===== src/rtl/tdm_demux_pkg.sv =====
// Shared TDM definitions: FSM states, slot-width helper and default frame geometry common with the TX-side mux.
package tdm_pkg;

  localparam int NCH_DEF = 4;
  localparam int DW_DEF  = 8;

  typedef enum logic {
    HUNT = 1'b0,
    LOCK = 1'b1
  } state_t;

  function automatic int slot_w(input int n);
    return (n < 2) ? 1 : $clog2(n);
  endfunction

endpackage


===== src/rtl/tdm_demux_if.sv =====
// Incoming TDM word stream: one word per valid beat, sof marks slot 0. No backpressure.
interface tdm_demux_if
  import tdm_pkg::*;
#(
  parameter int DW = DW_DEF
);

  logic          in_valid;
  logic [DW-1:0] in_data;
  logic          in_sof;

  modport master (output in_valid, in_data, in_sof);
  modport slave  (input  in_valid, in_data, in_sof);

endinterface


===== src/rtl/tdm_slot_ctr.sv =====
// Mod-NCH slot counter with clear and load-to-1; priority clr > load1 > inc.
module tdm_slot_ctr
  import tdm_pkg::*;
#(
  parameter  int NCH = NCH_DEF,
  localparam int SW  = slot_w(NCH)
) (
  input  logic          clk,
  input  logic          rst_n,
  input  logic          inc,
  input  logic          load1,
  input  logic          clr,
  output logic [SW-1:0] slot,
  output logic          last
);

  logic [SW-1:0] r_slot;

  assign slot = r_slot;
  assign last = (r_slot == SW'(NCH - 1));

  // Explicit wrap at NCH-1 keeps the count legal for non-power-of-2 NCH.
  always_ff @(posedge clk or negedge rst_n) begin
    if (!rst_n) begin
      r_slot <= '0;
    end else if (clr) begin
      r_slot <= '0;
    end else if (load1) begin
      r_slot <= SW'(1);
    end else if (inc) begin
      r_slot <= last ? '0 : r_slot + 1'b1;
    end
  end

endmodule


===== src/rtl/tdm_demux.sv =====
// TDM demultiplexer with hunt/lock frame alignment and sticky sync error; one clock latency, always accepts.
// TDM_DEMUX_FRAME_LATCH_EN: stage slots in a shadow bank and publish whole frames only.
module tdm_demux
  import tdm_pkg::*;
#(
  parameter  int NCH = NCH_DEF,
  parameter  int DW  = DW_DEF,
  localparam int SW  = slot_w(NCH)
) (
  input  logic              clk,
  input  logic              rst_n,
  tdm_demux_if.slave        rx,
  input  logic              err_clr,
  output logic [NCH*DW-1:0] out_data,
  output logic [NCH-1:0]    out_valid,
  output logic              frame_done,
  output logic              sync_err,
  output logic              locked,
  output logic [SW-1:0]     slot
);

  state_t r_state;
  state_t w_state_nxt;

  logic [NCH*DW-1:0] r_out_data;
  logic [NCH-1:0]    r_out_valid;
  logic              r_frame_done;
  logic              r_sync_err;

  logic          w_wr;
  logic [SW-1:0] w_wr_idx;
  logic          w_inc;
  logic          w_load1;
  logic          w_clr;
  logic          w_err;
  logic          w_fd;
  logic [SW-1:0] w_slot;
  logic          w_last;

  tdm_slot_ctr #(.NCH(NCH)) u_slot_ctr (
    .clk   (clk),
    .rst_n (rst_n),
    .inc   (w_inc),
    .load1 (w_load1),
    .clr   (w_clr),
    .slot  (w_slot),
    .last  (w_last)
  );

  always_ff @(posedge clk or negedge rst_n) begin
    if (!rst_n) begin
      r_state <= HUNT;
    end else begin
      r_state <= w_state_nxt;
    end
  end

  always_comb begin
    w_state_nxt = r_state;
    w_wr        = 1'b0;
    w_wr_idx    = '0;
    w_inc       = 1'b0;
    w_load1     = 1'b0;
    w_clr       = 1'b0;
    w_err       = 1'b0;
    w_fd        = 1'b0;
    unique case (r_state)
      HUNT: begin
        if (rx.in_valid && rx.in_sof) begin
          w_wr        = 1'b1;
          w_load1     = 1'b1;
          w_state_nxt = LOCK;
        end
      end
      LOCK: begin
        if (rx.in_valid) begin
          if (rx.in_sof) begin
            // An early SOF restarts the frame in place; the partial one is abandoned.
            w_wr    = 1'b1;
            w_load1 = 1'b1;
            w_err   = (w_slot != '0);
          end else if (w_slot != '0) begin
            w_wr     = 1'b1;
            w_wr_idx = w_slot;
            w_inc    = 1'b1;
            w_fd     = w_last;
          end else begin
            w_err       = 1'b1;
            w_clr       = 1'b1;
            w_state_nxt = HUNT;
          end
        end
      end
      default: w_state_nxt = HUNT;
    endcase
  end

  always_ff @(posedge clk or negedge rst_n) begin
    if (!rst_n) begin
      r_sync_err <= 1'b0;
    end else if (w_err) begin
      r_sync_err <= 1'b1;
    end else if (err_clr) begin
      r_sync_err <= 1'b0;
    end
  end

`ifdef TDM_DEMUX_FRAME_LATCH_EN
  logic [(NCH-1)*DW-1:0] r_shadow;

  always_ff @(posedge clk or negedge rst_n) begin
    if (!rst_n) begin
      r_shadow     <= '0;
      r_out_data   <= '0;
      r_out_valid  <= '0;
      r_frame_done <= 1'b0;
    end else begin
      for (int k = 0; k < NCH - 1; k++) begin
        if (w_wr && (w_wr_idx == SW'(k))) begin
          r_shadow[k*DW +: DW] <= rx.in_data;
        end
      end
      // The last slot bypasses the shadow bank so the frame publishes on its own beat.
      if (w_fd) begin
        r_out_data <= {rx.in_data, r_shadow};
      end
      r_out_valid  <= w_fd ? '1 : '0;
      r_frame_done <= w_fd;
    end
  end
`else
  always_ff @(posedge clk or negedge rst_n) begin
    if (!rst_n) begin
      r_out_data   <= '0;
      r_out_valid  <= '0;
      r_frame_done <= 1'b0;
    end else begin
      for (int k = 0; k < NCH; k++) begin
        if (w_wr && (w_wr_idx == SW'(k))) begin
          r_out_data[k*DW +: DW] <= rx.in_data;
        end
      end
      r_out_valid  <= w_wr ? (NCH'(1) << w_wr_idx) : '0;
      r_frame_done <= w_fd;
    end
  end
`endif

  assign out_data   = r_out_data;
  assign out_valid  = r_out_valid;
  assign frame_done = r_frame_done;
  assign sync_err   = r_sync_err;
  assign locked     = (r_state == LOCK);
  assign slot       = w_slot;

endmodule


===== src/flat_wrapper.sv =====
// flat-port wrapper written by rule: the top's interface ports become plain ports
module tdm_demux_flat import tdm_pkg::*;
#(
  parameter  int NCH = NCH_DEF,
  parameter  int DW  = DW_DEF,
  localparam int SW  = slot_w(NCH)
)
  (clk, rst_n, err_clr, out_data, out_valid, frame_done, sync_err, locked, slot, rx_in_valid, rx_in_data, rx_in_sof);
  tdm_demux_if #(.DW(DW)) rx_i ();
  input  logic clk;
  input  logic rst_n;
  input  logic err_clr;
  output logic [NCH*DW-1:0] out_data;
  output logic [NCH-1:0] out_valid;
  output logic frame_done;
  output logic sync_err;
  output logic locked;
  output logic [SW-1:0] slot;
  input wire logic [$bits(rx_i.in_valid)-1:0] rx_in_valid;
  input wire logic [$bits(rx_i.in_data)-1:0] rx_in_data;
  input wire logic [$bits(rx_i.in_sof)-1:0] rx_in_sof;
  assign rx_i.in_valid = rx_in_valid;
  assign rx_i.in_data = rx_in_data;
  assign rx_i.in_sof = rx_in_sof;
  tdm_demux #(.NCH(NCH), .DW(DW)) u_core (.clk(clk), .rst_n(rst_n), .rx(rx_i), .err_clr(err_clr), .out_data(out_data), .out_valid(out_valid), .frame_done(frame_done), .sync_err(sync_err), .locked(locked), .slot(slot));
endmodule

===== config.mk =====
export PLATFORM = asap7
export DESIGN_NAME = tdm_demux_flat
export DESIGN_NICKNAME = d
export VERILOG_FILES = /design/src/rtl/tdm_demux_pkg.sv /design/src/rtl/tdm_demux_if.sv /design/src/rtl/tdm_slot_ctr.sv /design/src/rtl/tdm_demux.sv /design/src/flat_wrapper.sv
export SDC_FILE = /design/constraint.sdc
export NUM_CORES = 1
export LEC_CHECK = 0
export BUFFER_PORTS_ARGS = -buffer_cell BUFx2_ASAP7_75t_R
export CORE_ASPECT_RATIO = 1.5
export CORE_MARGIN = 3
export CORE_UTILIZATION = 57
export CORNER = TC
export CTS_CLUSTER_DIAMETER = 20
export DETAILED_ROUTE_END_ITERATION = 12
export GPL_TIMING_DRIVEN = 1
export PLACE_DENSITY = 0.95
export SLEW_MARGIN = 20
export SYNTH_ARGS = -nofsm -noshare
export SYNTH_HDL_FRONTEND = slang
export SYNTH_SLANG_ARGS = --single-unit

===== constraint.sdc =====
# times in ps, capacitances in fF
create_clock -name clk -period 530 [get_ports clk]
set_clock_uncertainty 5 [all_clocks]
set_input_delay 106 -clock clk [delete_from_list [all_inputs] [get_ports clk]]
set_output_delay 106 -clock clk [all_outputs]
set_load 10 [all_outputs]

==> flow_summary.toml, run 1 <==
[timing]
relSlewSlack = 0.474
fmax_mhz = 3070
fin_crit_sh = 0.614
hold_viol = 0
tightest_slew_ps = 168
tns_ps = 0
rsz0062_at_grt = "no"
min_period_ps = 326
hold_ws_ps = 47.9
setup_viol = 0
slew_viol_final = 0

[placed_design]
dp_hpwl_um = 494
gp_congestion = 0.515
io_buffers = 53

[worst_setup_path]
required_ps = 419
critPathMaxFanout = 6
crit_path_start_kind = "flop"
crit_arrival_ps = 215
crit_path_top_delay_cell = "DFFASRHQNx1"
cp_cell_sequence = "INVx1 -> BUFx2"
crit_type = "reg -> out"
crit_path_end_kind = "primary output"
max_stage_delay_ps = 86

[clock_network]
path_clk_slew_ps = 36
cts_tree = "done"
cts_resized = 0
h-tree-depth = 2
cts.sinks = 40
cts_buffer_depth = 2
root_buffer = "BUFx2"
post-cts-setup-buffers = 0
postCtsHoldBufs = 0
worstSkewPairLatency_ps = 54
cts_buffers = 5

[detailed_routing]
drt_iter0_drc = 57
drt-m2-wl_um = 154
wl_m4_um = 101
ant_nets = 0
routed_wl_um = 604
viasPerCell = 5.48
drc = 0
wire_per_inst_um = 1.86
top_layer = "M5"
wl_m3_um = 297
first_pass_iters = 4
vias = 1774

[yosys]
synth_area_leaders = "DFFASRHQNx1, AO21x1, INVx1, AND2x2, AND2x4"
synth-async-reset-ratio = 1.00
synth-seq-cells = 40
syn-cell-area_um2 = 25.9
synth_common_cells = "DFFASRHQNx1, INVx1, AO21x1"
yosysSeqAreaShare = 0.585
yosys_warnings = 1
synth_cell_types = 21
synth_top_flop_cell = "DFFASRHQNx1"
yosysTopAreaCell = "DFFASRHQNx1"
synth_area_per_cell_um2 = 0.151
syn_inst = 172
yosysTopAreaCellShare = 0.585

[floorplan]
dieArea_um2 = 164
die_w_um = 11.5
io_pins = 54
core-area_um2 = 42.7
initial_core_util = 0.607
die_h_um = 14.3
num_rows = 29

[power]
power_density_mw_per_mm2 = 12700
vdd_drop_max_mv = 6.97
power.leakage_nw = 21.9

[final_layout]
n_antenna_cell = 0
nets = 278
area_growth_pct = 28.1
drive_above_1_share = 0.387

[global_routing]
grt_usage = 0.0448
grt_overflow = 0
grt_max_degree = 41
grt_pass1_vias = 1700
grt_pass1_wl_um = 921

[min_path]
hp-class = "in -> reg"

[status]
status = "finished clean"

[job]
drv_cap = 0
## worst max-delay path, delay by kind of cell (launching register included)
kind                   cells  cell delay (ps)
buffers and inverters      2               74
flip-flops                 1               86
## layout make-up
type / count / area, um^2
tie cells: 40 / 1.75
multi-input cells: 80 / 7.77
clock buffers: 8 / 0.685
repair buffers: 53 / 3.86
inverters: 45 / 2.27
flip-flops and latches: 40 / 15.2
well taps: 58 / 1.69
fillers: 197 / 9.51
## per-stage QoR
step	area, um^2	setup WS, ps	power [mW]	instances	util
after floorplan	27.6	263	0.328	211	-
after global placement	32.5	193	0.377	316	0.761
after detailed placement	32.5	189	0.379	316	0.761
after CTS	33.2	205	0.424	324	0.777
after global routing	33.2	198	0.434	324	0.777
final	33.2	204	0.421	324	0.777
## sequential cells by signal, indices dropped and copies added (netlist names)
register and count:
u_core.out_data 32, u_core.out_valid 3, u_core.u_slot_ctr.slot 2, u_core.frame_done 1
u_core.locked 1, u_core.sync_err 1
## power by group
group | total [mW] | internal [mW] | switching (mW)
sequential | 0.133 | 0.121 | 0.0123
combinational | 0.241 | 0.0736 | 0.167
clock | 0.0472 | 0.0195 | 0.0277
## layer usage
| layer | up-vias | GRT usage |
|---|---|---|
| M6 | 0 | 0 |
| M4 | 36 | 0.0332 |
| M7 | - | 0 |
| M2 | 928 | 0.0708 |
| M5 | 0 | 0.0258 |
| M3 | 144 | 0.0908 |
| M1 | 666 | - |
## path summary, 6_finish.rpt
path                                            from  cells past startpoint  slack, ps                   to
max in group asynchronous                      rst_n                      1        410  u_core.out_valid[2]
min in group asynchronous                      rst_n                      1         72  u_core.out_data[29]
hold / removal                               err_clr                      2         48      u_core.sync_err
hold reg to reg                      u_core.sync_err                      1         51      u_core.sync_err
setup reg to reg           u_core.u_slot_ctr.slot[0]                      4        260  u_core.out_data[12]
setup / recovery                       u_core.locked                      2        204               locked
## kinds of logic after synthesis
family,Yosys count,synth area share
DFF,40,0.585
other,1,0.00169
buffers and inverters,51,0.113
xor gates and xnor gates,1,0.00619
and+or+nand+nor,41,0.155
AOI/OAI and AO/OA,38,0.138
## placed cells by master, fill, tap and decap left out
master and instances:
BUFx8 1, AND2x4 6, BUFx2 60, NAND2x1 2, OA21x2 4, INVx3 1, INVx11 1, OAI21x1 2
AO21x1 25, INVx1 40, OR5x1 3, XNOR2x2 1, AND2x2 17, NOR2x1 1, TIEHIx1 40, AO21x2 6
DFFASRHQNx1 40, OAI22x1 1, OR2x2 3, AND3x1 9, INVx4 3
Power figures use the tool's default switching activity.
==> inputs of run 2 (changes only) <==
--- a/config.mk
+++ b/config.mk
@@ -8,12 +8,12 @@
 export BUFFER_PORTS_ARGS = -buffer_cell BUFx2_ASAP7_75t_R
 export CORE_ASPECT_RATIO = 1.5
 export CORE_MARGIN = 3
-export CORE_UTILIZATION = 57
+export CORE_UTILIZATION = 48
 export CORNER = TC
 export CTS_CLUSTER_DIAMETER = 20
 export DETAILED_ROUTE_END_ITERATION = 12
 export GPL_TIMING_DRIVEN = 1
-export PLACE_DENSITY = 0.95
+export PLACE_DENSITY = 0.88
 export SLEW_MARGIN = 20
 export SYNTH_ARGS = -nofsm -noshare
 export SYNTH_HDL_FRONTEND = slang
==> constraint.sdc (replaced) <==
# times in ps, capacitances in fF
create_clock -name clk -period 280 [get_ports clk]
set_clock_uncertainty 5 [all_clocks]
set_input_delay 56 -clock clk [delete_from_list [all_inputs] [get_ports clk]]
set_output_delay 56 -clock clk [all_outputs]
set_load 10 [all_outputs]
==> flow_summary.toml, run 2 (same netlist as run 1, synthesis figures left out) <==
[timing]
rsz0062_at_grt = "no"
fmax_mhz = 3650
hold_viol = 0
setup_viol = 0
tightest_slew_ps = 172
fin_crit_sh = 0.978
min_period_ps = 274
tns_ps = 0
relSlewSlack = 0.462
slew_viol_final = 0

[clock_network]
cts_buffer_depth = 2
path_clk_slew_ps = 35
cts_resized = 0
cts_tree = "done"
root_buffer = "BUFx2"
post-cts-setup-buffers = 0
worstSkewPairLatency_ps = 52
postCtsHoldBufs = 1
cts.sinks = 40
cts_buffers = 5
h-tree-depth = 2

[detailed_routing]
wl_m4_um = 62
drc = 0
top_layer = "M5"
drt_iter0_drc = 19
viasPerCell = 5.33
wl_m3_um = 307
first_pass_iters = 2
wire_per_inst_um = 1.80
routed_wl_um = 602
vias = 1779
drt-m2-wl_um = 164
ant_nets = 0

[placed_design]
dp_hpwl_um = 497
io_buffers = 53
place_inst = 325
gp_congestion = 0.504

[floorplan]
die_h_um = 15.0
initial_core_util = 0.505
die_w_um = 12.0
io_pins = 54
num_rows = 32
dieArea_um2 = 180
core-area_um2 = 51.3

[final_layout]
area_growth_pct = 30.2
n_antenna_cell = 0
nets = 282
fillers = 276
fin_cells = 334
fin_util = 0.657
largest_reg_flops = 32
seqCellArea_um2 = 15.2
final_common_cell = "BUFx2"
multiInputGateArea_um2 = 7.77
drive_above_1_share = 0.396
mostFrequentLayoutCells = "BUFx2, INVx1, DFFASRHQNx1, TIEHIx1, AO21x1"

[worst_setup_path]
max_stage_delay_ps = 85
critPathMaxFanout = 6
crit_path_start_kind = "flop"
cp_cell_sequence = "INVx1 -> BUFx2"
required_ps = 219
crit_path_top_delay_cell = "DFFASRHQNx1"
crit_path_end_kind = "primary output"
crit_type = "reg -> out"
crit_arrival_ps = 213

[power]
power.leakage_nw = 22.4
power_density_mw_per_mm2 = 23700
vdd_drop_max_mv = 4.52

[status]
status = "finished clean"

[job]
drv_cap = 0

[global_routing]
grt_pass1_wl_um = 918
grt_usage = 0.0404
grt_max_degree = 41
grt_overflow = 0
grt_pass1_vias = 1673

[min_path]
hp-class = "in -> reg"
==> run 2: layout make-up <==
| cell class | count | area share |
|---|---|---|
| flip-flops and latches | 40 | 0.449 |
| repair buffers | 57 | 0.124 |
| clock inverters | 1 | 0.00216 |
| well taps | 64 | 0.0553 |
| multi-input cells | 80 | 0.230 |
| clock buffers | 7 | 0.0190 |
| tie cells | 40 | 0.0519 |
| inverters | 45 | 0.0674 |
==> run 2: per-layer routing <==
metal | vias up | global-route usage
M7 | - | 0
M6 | 0 | 0
M5 | 0 | 0.0300
M4 | 40 | 0.0182
M3 | 108 | 0.0868
M2 | 957 | 0.0625
M1 | 674 | -
==> run 2: path summary, 6_finish.rpt <==
kind / startpoint / cells past startpoint / slack, ps / to
worst max-delay path: u_core.locked / 2 / 6 / locked
worst min-delay path: err_clr / 3 / 15 / u_core.sync_err
worst max register to register: u_core.u_slot_ctr.slot[0] / 4 / 26 / u_core.out_data[11]
worst min register to register: u_core.sync_err / 1 / 51 / u_core.sync_err
max in group asynchronous: rst_n / 1 / 207 / u_core.out_data[5]
min in group asynchronous: rst_n / 1 / 23 / u_core.out_data[28]
==> run 2: critical path: cells and delay by family, from the launching register on <==
family	cells	cell delay [ps]
DFF	1	85
buffers and inverters	2	73
==> run 2: report_power, final <==
part / switching (mW) / internal (mW)
sequential: 0.0226 / 0.228
combinational: 0.316 / 0.141
clock: 0.0542 / 0.0381
==> run 2: per-stage QoR <==
stage	setup WS [ps]	total power [mW]	hold slack (ps)	cell area, um^2
CTS	6.87	0.808	14.2	33.7
floorplan	39.6	0.621	29.8	27.6
global route	0.429	0.825	11.8	33.7
finish	6.09	0.800	15.1	33.7
global placement	34.6	0.715	52.3	33.0
detailed placement	31.6	0.719	53.0	33.0
==> inputs of run 3 (changes only) <==
--- a/config.mk
+++ b/config.mk
@@ -13,7 +13,7 @@
 export CTS_CLUSTER_DIAMETER = 20
 export DETAILED_ROUTE_END_ITERATION = 12
 export GPL_TIMING_DRIVEN = 1
-export PLACE_DENSITY = 0.88
+export PLACE_DENSITY_LB_ADDON = 0.05
 export SLEW_MARGIN = 20
 export SYNTH_ARGS = -nofsm -noshare
 export SYNTH_HDL_FRONTEND = slang
==> flow_summary.toml, run 3 (same netlist as run 1, synthesis figures left out) <==
[clock_network]
cts.sinks = 40
path_clk_slew_ps = 35
h-tree-depth = 2
cts_resized = 0
worstSkewPairLatency_ps = 53
cts_buffers = 5
cts_buffer_depth = 2
root_buffer = "BUFx2"
cts_tree = "done"

[floorplan]
die_h_um = 15.0
core-area_um2 = 51.3
num_rows = 32
initial_core_util = 0.505
io_pins = 54
die_w_um = 12.0
dieArea_um2 = 180

[timing]
rsz0062_at_grt = "no"
slew_viol_final = 0
tightest_slew_ps = 171
relSlewSlack = 0.465
tns_ps = 0
setup_viol = 0
fin_crit_sh = 0.948
hold_viol = 0
min_period_ps = 265
fmax_mhz = 3770

[global_routing]
grt_pass1_wl_um = 947
grt_max_degree = 41
grt_usage = 0.0418
grt_overflow = 0
grt_pass1_vias = 1709

[power]
p_int_uw = 411
power_density_mw_per_mm2 = 23600
pwr-share-comb = 0.573
vdd_drop_max_mv = 3.90
p_clk_frac = 0.115
p_total_uw = 803
power.leakage_nw = 22.7
net-switching-power_uw = 392
seqPwrFrac = 0.312
switching_share = 0.489

[final_layout]
mostFrequentLayoutCells = "BUFx2, INVx1, DFFASRHQNx1, TIEHIx1, AO21x1"
n_antenna_cell = 0
area_growth_pct = 31.2
largest_reg_flops = 32
final_common_cell = "BUFx2"
nets = 285
drive_above_1_share = 0.403

[worst_setup_path]
crit_arrival_ps = 204
r2r-end = "u_core.out_data[8]"
crit_path_end_kind = "primary output"
timing.rr.start = "u_core.locked"
crit_end = "slot[0]"
critPathMaxFanout = 7
ff2ff_setup_slack_ps = 18
crit_path_start_kind = "flop"
reg2reg_depth = 5
required_ps = 219
crit_start = "u_core.u_slot_ctr.slot[0]"
crit_type = "reg -> out"

[job]
drv_cap = 0

[placed_design]
io_buffers = 53
dp_hpwl_um = 494
gp_congestion = 0.504

[min_path]
hp-class = "in -> reg"

[status]
status = "finished clean"

[detailed_routing]
ant_nets = 0
wire_per_inst_um = 1.82
drc = 0
vias = 1749
wl_m4_um = 81
drt-m2-wl_um = 217
first_pass_iters = 2
viasPerCell = 5.19
wl_m3_um = 272
routed_wl_um = 615
drt_iter0_drc = 45
==> run 3: worst max-delay path: stages (launching register included) <==
cell and delay (ps):
DFFASRHQNx1 91, INVx3 18, BUFx2 40
==> run 3: stage by stage <==
step / instance area [um^2] / hold slack, ps / worst slack (ps) / utilization / cells
after detailed placement: 33.0 / 52.7 / 36.1 / 0.642 / 325
after global routing: 34.0 / 10.3 / 5.34 / 0.663 / 337
after floorplan: 27.6 / 29.8 / 39.6 / - / 211
after CTS: 33.7 / 12.9 / 5.09 / 0.657 / 334
after global placement: 33.0 / 51.7 / 37.2 / 0.642 / 325
final: 34.0 / 13.8 / 14.6 / 0.663 / 337
==> run 3: worst min-delay path by stage <==
stage	slack, ps	cells after the start	end	start
2_1_floorplan	30	0	u_core.frame_done	rst_n
3_3_place_gp	52	1	u_core.sync_err	u_core.sync_err
3_5_place_dp	53	1	u_core.sync_err	u_core.sync_err
4_1_cts	13	3	u_core.sync_err	err_clr
5_1_grt	10	3	u_core.sync_err	err_clr
6_report	14	3	u_core.sync_err	err_clr
==> run 3: layout make-up <==
class | count | area, um^2
fillers | 300 | 17.3
flip-flops and latches | 40 | 15.2
multi-input cells | 80 | 7.77
repair buffers | 60 | 4.46
inverters | 45 | 2.27
well taps | 64 | 1.87
tie cells | 40 | 1.75
clock buffers | 7 | 0.642
clock inverters | 1 | 0.0729
==> run 3: routing by layer <==
layer | vias up | part of all wire | GRT usage
M3 | 100 | 0.44 | 0.0781
M6 | 0 | 0 | 0
M5 | 0 | 0.068 | 0.0216
M7 | - | 0 | 0
M2 | 942 | 0.35 | 0.0780
M4 | 27 | 0.13 | 0.0286
M1 | 680 | - | -
==> run 3: repair_timing <==
item                       CTS  global route
setup buffers                0             3
setup endpoints to repair    0             1
hold endpoints to repair     1             0
hold buffers                 1             0
==> run 3: power groups by stage <==
stage,Combinational [mW],Sequential (mW),Clock [mW]
2_1_floorplan,0.367,0.254,0
3_3_place_gp,0.461,0.256,0
3_5_place_dp,0.461,0.257,0
4_1_cts,0.463,0.251,0.0942
5_1_grt,0.480,0.253,0.0992
6_report,0.460,0.250,0.0926
